### src/rtl/ps2_line_debouncer.sv
// Two-channel synchronizer and debouncer for the PS/2 clock (channel 0) and data (channel 1) pins.
// A channel output follows its synchronized input only after that level has held for STABLE_CYCLES clocks.

module ps2_line_debouncer_ch #(
  parameter int   STABLE_CYCLES = 19,
  parameter int   SYNC_STAGES   = 2,
  parameter logic RESET_LEVEL   = 1'b1
) (
  input  logic clk,
  input  logic rst,
  input  logic din,
  output logic dout
);

  localparam int CNT_W = $clog2(STABLE_CYCLES + 1);
  localparam logic [CNT_W-1:0] CNT_LAST = CNT_W'(STABLE_CYCLES - 1);

  logic [SYNC_STAGES-1:0] sync_q;
  logic [CNT_W-1:0]       cnt_q;
  logic                   s;

  assign s = sync_q[SYNC_STAGES-1];

  always_ff @(posedge clk) begin
    if (rst) begin
      sync_q <= {SYNC_STAGES{RESET_LEVEL}};
      cnt_q  <= '0;
      dout   <= RESET_LEVEL;
    end else begin
      sync_q <= {sync_q[SYNC_STAGES-2:0], din};
      // Any sample matching the current output discards a partial count.
      if (s == dout) begin
        cnt_q <= '0;
      end else if (cnt_q == CNT_LAST) begin
        dout  <= s;
        cnt_q <= '0;
      end else begin
        cnt_q <= cnt_q + CNT_W'(1);
      end
    end
  end

endmodule

module ps2_line_debouncer #(
  parameter int   STABLE_CYCLES = 19,
  parameter int   SYNC_STAGES   = 2,
  parameter logic RESET_LEVEL   = 1'b1
) (
  input  logic clk,
  input  logic rst,
  input  logic I0,
  input  logic I1,
  output logic O0,
  output logic O1
);

  if (STABLE_CYCLES < 1) begin : g_bad_stable
    $error("ps2_line_debouncer: STABLE_CYCLES must be >= 1");
  end
  if (SYNC_STAGES < 2) begin : g_bad_sync
    $error("ps2_line_debouncer: SYNC_STAGES must be >= 2");
  end

  // Channels share only clk and rst, so simultaneous edges see identical latency.
  ps2_line_debouncer_ch #(
    .STABLE_CYCLES(STABLE_CYCLES),
    .SYNC_STAGES  (SYNC_STAGES),
    .RESET_LEVEL  (RESET_LEVEL)
  ) u_ch0 (
    .clk (clk),
    .rst (rst),
    .din (I0),
    .dout(O0)
  );

  ps2_line_debouncer_ch #(
    .STABLE_CYCLES(STABLE_CYCLES),
    .SYNC_STAGES  (SYNC_STAGES),
    .RESET_LEVEL  (RESET_LEVEL)
  ) u_ch1 (
    .clk (clk),
    .rst (rst),
    .din (I1),
    .dout(O1)
  );

endmodule

### config.mk
export PLATFORM = asap7
export DESIGN_NAME = ps2_line_debouncer
export DESIGN_NICKNAME = d
export VERILOG_FILES = /design/src/rtl/ps2_line_debouncer.sv
export SDC_FILE = /design/constraint.sdc
export NUM_CORES = 1
export LEC_CHECK = 0
export ABC_AREA = 0
export CAP_MARGIN = 15
export CORE_MARGIN = 1
export CORE_UTILIZATION = 53
export CORNER = BC
export CTS_CLUSTER_SIZE = 20
export DETAILED_ROUTE_END_ITERATION = 8
export DONT_BUFFER_PORTS = 1
export PLACE_DENSITY_LB_ADDON = 0.3
export RECOVER_POWER = 50
export SYNTH_ARGS = -nofsm -noshare
export SYNTH_HDL_FRONTEND = slang
export SYNTH_SLANG_ARGS = --single-unit
### constraint.sdc
# times in ps, capacitances in fF
create_clock -name clk -period 140 [get_ports clk]
set_clock_uncertainty 15 [all_clocks]
set_input_delay 21 -clock clk [delete_from_list [all_inputs] [get_ports clk]]
set_output_delay 21 -clock clk [all_outputs]
set_load 5 [all_outputs]
==> run summary, run 1 <==
outcome: finished with violations
failing checks: negative setup slack
Via density: 4.86
share of layout cells above drive strength 1: 63.0%
gr usage total: 4.81%
cell taking the most area after synthesis: DFFHQNx1
post-synthesis async set-or-reset flop share: 0%
number of detailed-route iterations in the first pass: 2
Hold Slack: 6.17 ps
Synth area leaders: DFFHQNx1 (45%), XOR2x2 (6.2%), AND2x4 (5.6%), AND5x2 (5.6%), NAND2x1 (5.1%)
DP Cell Count: 110
Port Buf Inserts: 0
Rel. slew slack: 90.9%
CTS tree: done
fin. max-slew vios: 0
cell count after synthesis: 68
fillers: 93
Max Root-Sink Buffers: 2
Num Clock Sinks: 16
syn_nets: 72
latest clock arrival within the worst-skew pair: 32 ps
area of the multi-input gates: 5.31 sq um
Final WS setup: -1.91 ps
largest net degree at the start of global routing: 10
final worst path period need: 142 ps
WL M2: 53 um
hpwl dp: 99 um
H-tree depth: 1
GP Congestion: 0.472
vias in the first global route: 633
synthesized area per cell: 0.153 sq um
Final period util: 101%
core area: 18.9 sq um
synthesized area: 10.4 sq um
synthesis-to-layout area growth: 34.5%
PD cells: 21,400 mW/mm^2
final net count: 105
maximum ir drop on the vdd rail: 0.00592 V
drt initial violations: 6
final hold violations: 0
Reg clk slew, reported paths: 21 ps
Crit Path Class: flip-flop to flip-flop
DP Worst Slack: -7.46 ps
Num CTS Buffers: 3
Std-Cell Rows: 16
WL M4: 9 um
worst-path maximum fanout: 4
Initial Util: 54.9%
# DRC: 0
Synth Register Bits: 16
Worst setup EP type: flip-flop
GRT overflow: 0
Root Buffer: BUFx2
Seq/Total Area, Yosys: 44.9%
via total after detailed routing: 642
Top Layer Used: M5
HP Class: input port to flip-flop
CP startpoint kind: flip-flop
Final setup viols: 4
Post-synth top cells: DFFHQNx1 (16), NAND2x1 (6)
Achievable Freq: 7050 MHz
worst slew pin tran: 29.0 ps
yosys warns: 1
first-pass GRT wire length: 247 um
LEAKAGE: 10.0 nW
Finished Layout Cells: 132
antenna cells: 0
crit path DAT: 154 ps
top-level I/O count: 6
WL M3: 73 um
die area: 41.3 sq um
Sequential Area: 4.69 sq um
Detailed Route WL: 138 um
Die H: 6.43 um
drt wl/cell: 1.05 um
maxcap violations: 0
Synth Flop Type: DFFHQNx1
count leader, synth: DFFHQNx1
post-synth top area share: 44.9%
unrepaired setup endpoints after global routing: true
die width: 6.43 um
synth unique cells: 18
critical path required time: 152 ps
Final ANT Viol Nets: 0
[metrics by stage]
stage	utilization, %	setup TNS, ps	cell area (sq um)	total power, mW
finish	73.9	-5.05	14.0	0.299
floorplan	-	-43.4	10.4	0.193
detailed placement	64.7	-32.3	12.2	0.193
global placement	64.7	-22.6	12.2	0.192
CTS	72.6	-7.74	13.7	0.296
global route	73.9	-17.8	14.0	0.305
[worst paths after layout]
path,cells past startpoint,endpoint,startpoint,slack (ps)
hold reg to reg,1,u_ch0.sync_q[1],u_ch0.sync_q[0],17
setup reg to reg,3,u_ch0.cnt_q[3],u_ch0.cnt_q[0],-2
hold / removal,3,u_ch1.dout,rst,6
setup / recovery,3,u_ch0.cnt_q[3],u_ch0.cnt_q[0],-2
[routing by layer]
layer	up-vias	GRT usage [%]
M6	0	0
M5	0	1.86
M3	22	9.80
M4	6	2.32
M2	329	9.50
M1	285	-
M7	-	0
[worst max-delay path: stages (launching register included)]
cell and delay (ps):
DFFHQNx2 50, OR3x2 32, XOR2x2 25, AND2x2 14
[report_power, final]
group          switching (mW)  leakage, nW  internal, mW  total [mW]
sequential            0.00208         2.52         0.173       0.175
clock                  0.0564        0.217        0.0462       0.103
combinational         0.00804         7.26        0.0132      0.0213
[flip-flops by register name (all words and copies together) (netlist names)]
| signal | count |
|---|---|
| u_ch0.cnt_q | 5 |
| u_ch0.dout | 1 |
| u_ch0.sync_q | 2 |
| u_ch1.cnt_q | 5 |
| u_ch1.dout | 1 |
| u_ch1.sync_q | 2 |
[logic make-up (layout without fill, tap and decap cells)]
group / Yosys count / in the layout / share of synthesized area [%]
xor+xnor: 6 / 6 / 9.27
flops: 16 / 16 / 44.9
compound gates: 6 / 6 / 6.46
buf+inv: 8 / 40 / 4.21
simple gates: 32 / 32 / 35.1
[cells in the final DEF, fill, tap and decap left out]
cell type and count:
BUFx2 17, BUFx3 15, DFFHQNx1 14, NAND2x1 6
INVx2 4, AND3x1 4, OAI21x1 4, OR2x2 4
XOR2x2 4, AND2x4 4, INVx1 3, XNOR2x2 2
NOR2x1 2, OR3x2 2, OR3x1 2, AND4x2 2
AND5x2 2, AO21x2 2, NOR3x1 2, AND2x2 2
DFFHQNx2 2, BUFx4f 1
[cell type report]
class                   count  share of cell area (%)
flip-flops and latches     16                    33.6
multi-input cells          44                    38.0
inverters                   7                    2.61
well taps                  32                    6.68
repair buffers             29                    16.7
clock buffers               4                    2.40
[timing repair]
item	CTS	global route
hold buffers	13	2
resized for setup	2	1
endpoints found under the setup margin	7	6
pin swaps	3	3
setup buffers	2	1
endpoints found under the hold margin	16	12
(Power assumes the default switching activity.)
==> run 2, diff against run 1 <==
--- a/config.mk
+++ b/config.mk
@@ -8,13 +8,14 @@
 export ABC_AREA = 0
 export CAP_MARGIN = 15
 export CORE_MARGIN = 1
-export CORE_UTILIZATION = 53
+export CORE_UTILIZATION = 45
 export CORNER = BC
 export CTS_CLUSTER_SIZE = 20
 export DETAILED_ROUTE_END_ITERATION = 8
 export DONT_BUFFER_PORTS = 1
 export PLACE_DENSITY_LB_ADDON = 0.3
 export RECOVER_POWER = 50
+export SETUP_SLACK_MARGIN = 15.0
 export SYNTH_ARGS = -nofsm -noshare
 export SYNTH_HDL_FRONTEND = slang
 export SYNTH_SLANG_ARGS = --single-unit
==> constraint.sdc (replaced) <==
# times in ps, capacitances in fF
create_clock -name clk -period 150 [get_ports clk]
set_clock_uncertainty 15 [all_clocks]
set_input_delay 22.5 -clock clk [delete_from_list [all_inputs] [get_ports clk]]
set_output_delay 22.5 -clock clk [all_outputs]
set_load 5 [all_outputs]
==> run 2 against run 1 <==
Net effect: worst hold slack better by 5.3 ps; the flow now finishes without violations; largest power group unchanged; sequential share of layout area is 0.32 points higher; largest cell class unchanged; critical path type is now flip-flop to output pin; utilization is 10 points lower.
==> run summary, run 2 (synthesis gave the netlist of run 1 again) <==
Initial Util: 47.6%
fillers: 101
Root Buffer: BUFx2
Port Buf Inserts: 0
Num Clock Sinks: 16
PD cells: 19,800 mW/mm^2
DP Cell Count: 112
Final setup viols: 0
commonest cells after routing, fill and taps aside: BUFx3 (17), DFFHQNx1 (14), BUFx2 (12)
Reg clk slew, reported paths: 20 ps
HP Class: input port to flip-flop
Final period util: 94.5%
outcome: complete, no violations
Final ANT Viol Nets: 0
hpwl dp: 103 um
Num CTS Buffers: 3
maxcap violations: 0
top-level I/O count: 6
vias in the first global route: 661
Detailed Route WL: 138 um
first-pass GRT wire length: 247 um
worst-path maximum fanout: 2
Tot Pwr: 0.275 mW
Die H: 6.80 um
die width: 6.80 um
biggest regs: u_ch0.cnt_q: 5 flops, u_ch1.cnt_q: 5 flops
largest net degree at the start of global routing: 10
final net count: 102
Via density: 4.63
LEAKAGE: 9.96 nW
die area: 46.3 sq um
commonest non-fill, non-tap cell in the layout: BUFx3
latest clock arrival within the worst-skew pair: 32 ps
fin. max-slew vios: 0
Rel. slew slack: 90.0%
GP Congestion: 0.473
number of detailed-route iterations in the first pass: 3
Sequential Area: 4.69 sq um
unrepaired setup endpoints after global routing: true
core area: 21.8 sq um
via total after detailed routing: 606
Max Root-Sink Buffers: 2
WL M4: 9 um
critical path required time: 113 ps
CP startpoint kind: flip-flop
Std-Cell Rows: 17
drt wl/cell: 1.05 um
worst slew pin tran: 32.2 ps
drt initial violations: 7
Achievable Freq: 7060 MHz
gr usage total: 4.54%
H-tree depth: 1
antenna cells: 0
Finished Layout Cells: 131
final worst path period need: 142 ps
synthesis-to-layout area growth: 33.3%
GRT overflow: 0
share of layout cells above drive strength 1: 61.9%
maximum ir drop on the vdd rail: 0.00540 V
WL M3: 71 um
# DRC: 0
area of the multi-input gates: 5.31 sq um
crit path DAT: 104 ps
Worst setup EP type: output pin
WL M2: 54 um
final hold violations: 0
CTS tree: done
Crit Path Class: flip-flop to output pin
run 2: changes by cell type in the layout (fill, tap and decap cells not counted), sizes merged:
cell	delta
BUF	-3
run 2: final timing paths:
path | startpoint | to | slack, ps | depth (start not counted)
setup / recovery | u_ch1.dout | O1 | 8 | 2
hold / removal | rst | u_ch0.dout | 12 | 3
setup reg to reg | u_ch0.cnt_q[0] | u_ch0.cnt_q[3] | 10 | 3
hold reg to reg | u_ch1.sync_q[0] | u_ch1.sync_q[1] | 16 | 1
run 2: repair_timing:
item                                    4_1_cts  5_1_grt
endpoints found under the setup margin        8        8
setup buffers                                 4        2
pin swaps                                     2        3
hold buffers                                  9        0
endpoints found under the hold margin        16        0
resized for setup                             2        0
run 2: per-stage QoR:
step | setup WS, ps | hold slack, ps | util, % | TNS, ps | cell area [sq um]
after floorplan | -0.564 | 12.1 | - | -1.13 | 10.4
after global placement | 3.67 | 10.7 | 56.4 | 0 | 12.3
after detailed placement | 3.21 | 10.6 | 56.4 | 0 | 12.3
after CTS | 6.63 | 9.94 | 62.6 | 0 | 13.7
after global routing | 3.88 | 9.81 | 63.4 | 0 | 13.8
final | 8.28 | 11.5 | 63.4 | 0 | 13.8
run 2: layer usage:
metal	global-route usage (%)	part of all wire, %
M2	7.88	39
M3	10.0	51
M4	2.67	6.5
M5	1.46	2.2
M6	0	0
M7	0	0
run 2: final cells by class:
type,count,share of cell area (%)
multi-input combinational,44,38.4
sequential,16,33.9
timing repair buffer,26,15.5
tap,34,7.17
inverter,7,2.63
clock buffer,4,2.42
run 2: where the power goes:
part | internal [mW] | switching [mW] | leakage, nW
logic | 0.00993 | 0.00735 | 7.21
clock network | 0.0431 | 0.0504 | 0.217
registers | 0.162 | 0.00181 | 2.52
total | 0.215 | 0.0596 | 9.96
run 2: critical path, stage by stage, from the launching register on:
cell and delay (ps):
DFFHQNx1 43, INVx1 11, BUFx3 18
==> run 3, diff against run 2 <==
--- a/config.mk
+++ b/config.mk
@@ -13,7 +13,7 @@
 export CTS_CLUSTER_SIZE = 20
 export DETAILED_ROUTE_END_ITERATION = 8
 export DONT_BUFFER_PORTS = 1
-export PLACE_DENSITY_LB_ADDON = 0.3
+export PLACE_DENSITY_LB_ADDON = 0.2
 export RECOVER_POWER = 50
 export SETUP_SLACK_MARGIN = 15.0
 export SYNTH_ARGS = -nofsm -noshare
==> constraint.sdc (replaced) <==
# times in ps, capacitances in fF
create_clock -name clk -period 140 [get_ports clk]
set_clock_uncertainty 15 [all_clocks]
set_input_delay 28 -clock clk [delete_from_list [all_inputs] [get_ports clk]]
set_output_delay 28 -clock clk [all_outputs]
set_load 5 [all_outputs]
==> run 3 against run 2 <==
Net effect: the run now ends with negative setup slack unresolved; non-clock buffer count decreased by 7; clock power is 10% higher; worst setup slack worse by 13 ps; worst hold slack lost 7.9 ps; critical path depth stayed put; global-route usage shrank 0.50 points; count of clock-buffer cells in the layout stayed put; cell count is 5.3% lower; first-iteration DRC count down 14%; largest power group unchanged.
==> run summary, run 3 (synthesis gave the netlist of run 1 again) <==
Die H: 6.80 um
Detailed Route WL: 126 um
outcome: finished with violations
critical path required time: 97 ps
# DRC: 0
DP Worst Slack: -11.3 ps
PD cells: 22,000 mW/mm^2
die width: 6.80 um
Port Buf Inserts: 0
setup TNS: -14.3 ps
number of detailed-route iterations in the first pass: 2
unrepaired setup endpoints after global routing: true
largest net degree at the start of global routing: 10
Worst setup EP type: output pin
latest clock arrival within the worst-skew pair: 33 ps
Sequential Area: 4.71 sq um
failing checks: negative setup slack
first-pass GRT wire length: 219 um
crit path DAT: 102 ps
synthesis-to-layout area growth: 29.2%
Final WS setup: -4.76 ps
Crit Path Class: flip-flop to output pin
Num CTS Buffers: 3
HP Class: input port to flip-flop
final worst path period need: 145 ps
commonest non-fill, non-tap cell in the layout: BUFx3
maxcap violations: 0
LEAKAGE: 9.42 nW
share of layout cells above drive strength 1: 62.2%
Via density: 4.83
CP startpoint kind: flip-flop
Achievable Freq: 6910 MHz
gr usage total: 4.04%
drt wl/cell: 1.02 um
core area: 21.8 sq um
H-tree depth: 1
fillers: 110
Reg2Reg Depth: 4
GRT overflow: 0
Rel. slew slack: 87.7%
die area: 46.3 sq um
Final ANT Viol Nets: 0
commonest cells after routing, fill and taps aside: BUFx3 (14), DFFHQNx1 (13), BUFx2 (8)
Max Root-Sink Buffers: 2
hpwl dp: 97.5 um
CTS tree: done
top-level I/O count: 6
Reg2Reg Setup Slack: -2 ps
Num Clock Sinks: 16
Tot Pwr: 0.295 mW
CP startpoint: u_ch0.dout
GP Congestion: 0.462
vias in the first global route: 585
Initial Util: 47.6%
final hold violations: 0
Reg clk slew, reported paths: 22 ps
maximum ir drop on the vdd rail: 0.00703 V
Worst setup endpoint: O0
Final period util: 103%
drt initial violations: 6
Final setup viols: 6
final core area utilization: 61.5%
Hold Slack: 3.56 ps
fin. max-slew vios: 0
antenna cells: 0
Std-Cell Rows: 17
biggest regs: u_ch0.cnt_q: 5 flops, u_ch1.cnt_q: 5 flops
via total after detailed routing: 599
worst slew pin tran: 39.5 ps
RR Startpoint: u_ch0.dout
worst-path maximum fanout: 2
area of the multi-input gates: 5.42 sq um
final net count: 95
reg2reg end: u_ch0.cnt_q[4]
Root Buffer: BUFx2
## run 3: how the worst min path moves through the flow
| stage | startpoint | endpoint | slack [ps] | depth (start not counted) |
|---|---|---|---|---|
| 4_1_cts | I0 | u_ch0.sync_q[0] | 3 | 3 |
| 6_report | I0 | u_ch0.sync_q[0] | 4 | 3 |
| 3_3_place_gp | rst | u_ch1.sync_q[1] | 16 | 2 |
| 2_1_floorplan | u_ch0.sync_q[0] | u_ch0.sync_q[1] | 15 | 1 |
| 3_5_place_dp | u_ch1.sync_q[0] | u_ch1.sync_q[1] | 16 | 1 |
| 5_1_grt | I1 | u_ch1.sync_q[0] | 3 | 3 |
## run 3: metrics by stage
stage               std cells  cell area, sq um
finish                    124              13.4
global route              124              13.4
CTS                       124              13.4
detailed placement        110              12.1
global placement          110              12.1
floorplan                  68              10.4
## run 3: cell type report
class / count / share of cell area (%)
Clock buffer: 4 / 2.50
Inverter: 7 / 2.72
Multi-Input combinational cell: 44 / 40.4
Sequential cell: 16 / 35.1
Tap cell: 34 / 7.39
Timing Repair Buffer: 19 / 11.8
## run 3: what timing repair did
action / CTS / global route
hold buffers: 5 / 0
gates resized for setup: 5 / 0
pin swaps: 11 / 5
hold endpoints to repair: 16 / 0
setup buffers: 5 / 0
endpoints found under the setup margin: 14 / 14
## run 3: worst max-delay path, cell delays in order (launching register included)
cell and delay, ps:
DFFHQNx1 42, INVx1 9, BUFx3 18
## run 3: where the power goes
part	total [mW]	internal, mW	switching, mW
Sequential	0.175	0.173	0.00203
Clock	0.103	0.0462	0.0569
Combinational	0.0160	0.00848	0.00754
Total	0.295	0.228	0.0665
## run 3: routing by layer
layer	wire [um]	GRT usage (%)	vias up
M7	0	0	-
M6	0	0	0
M5	2	2.05	0
M4	12	2.38	4
M3	51	6.84	22
M2	60	8.82	308
M1	-	-	265
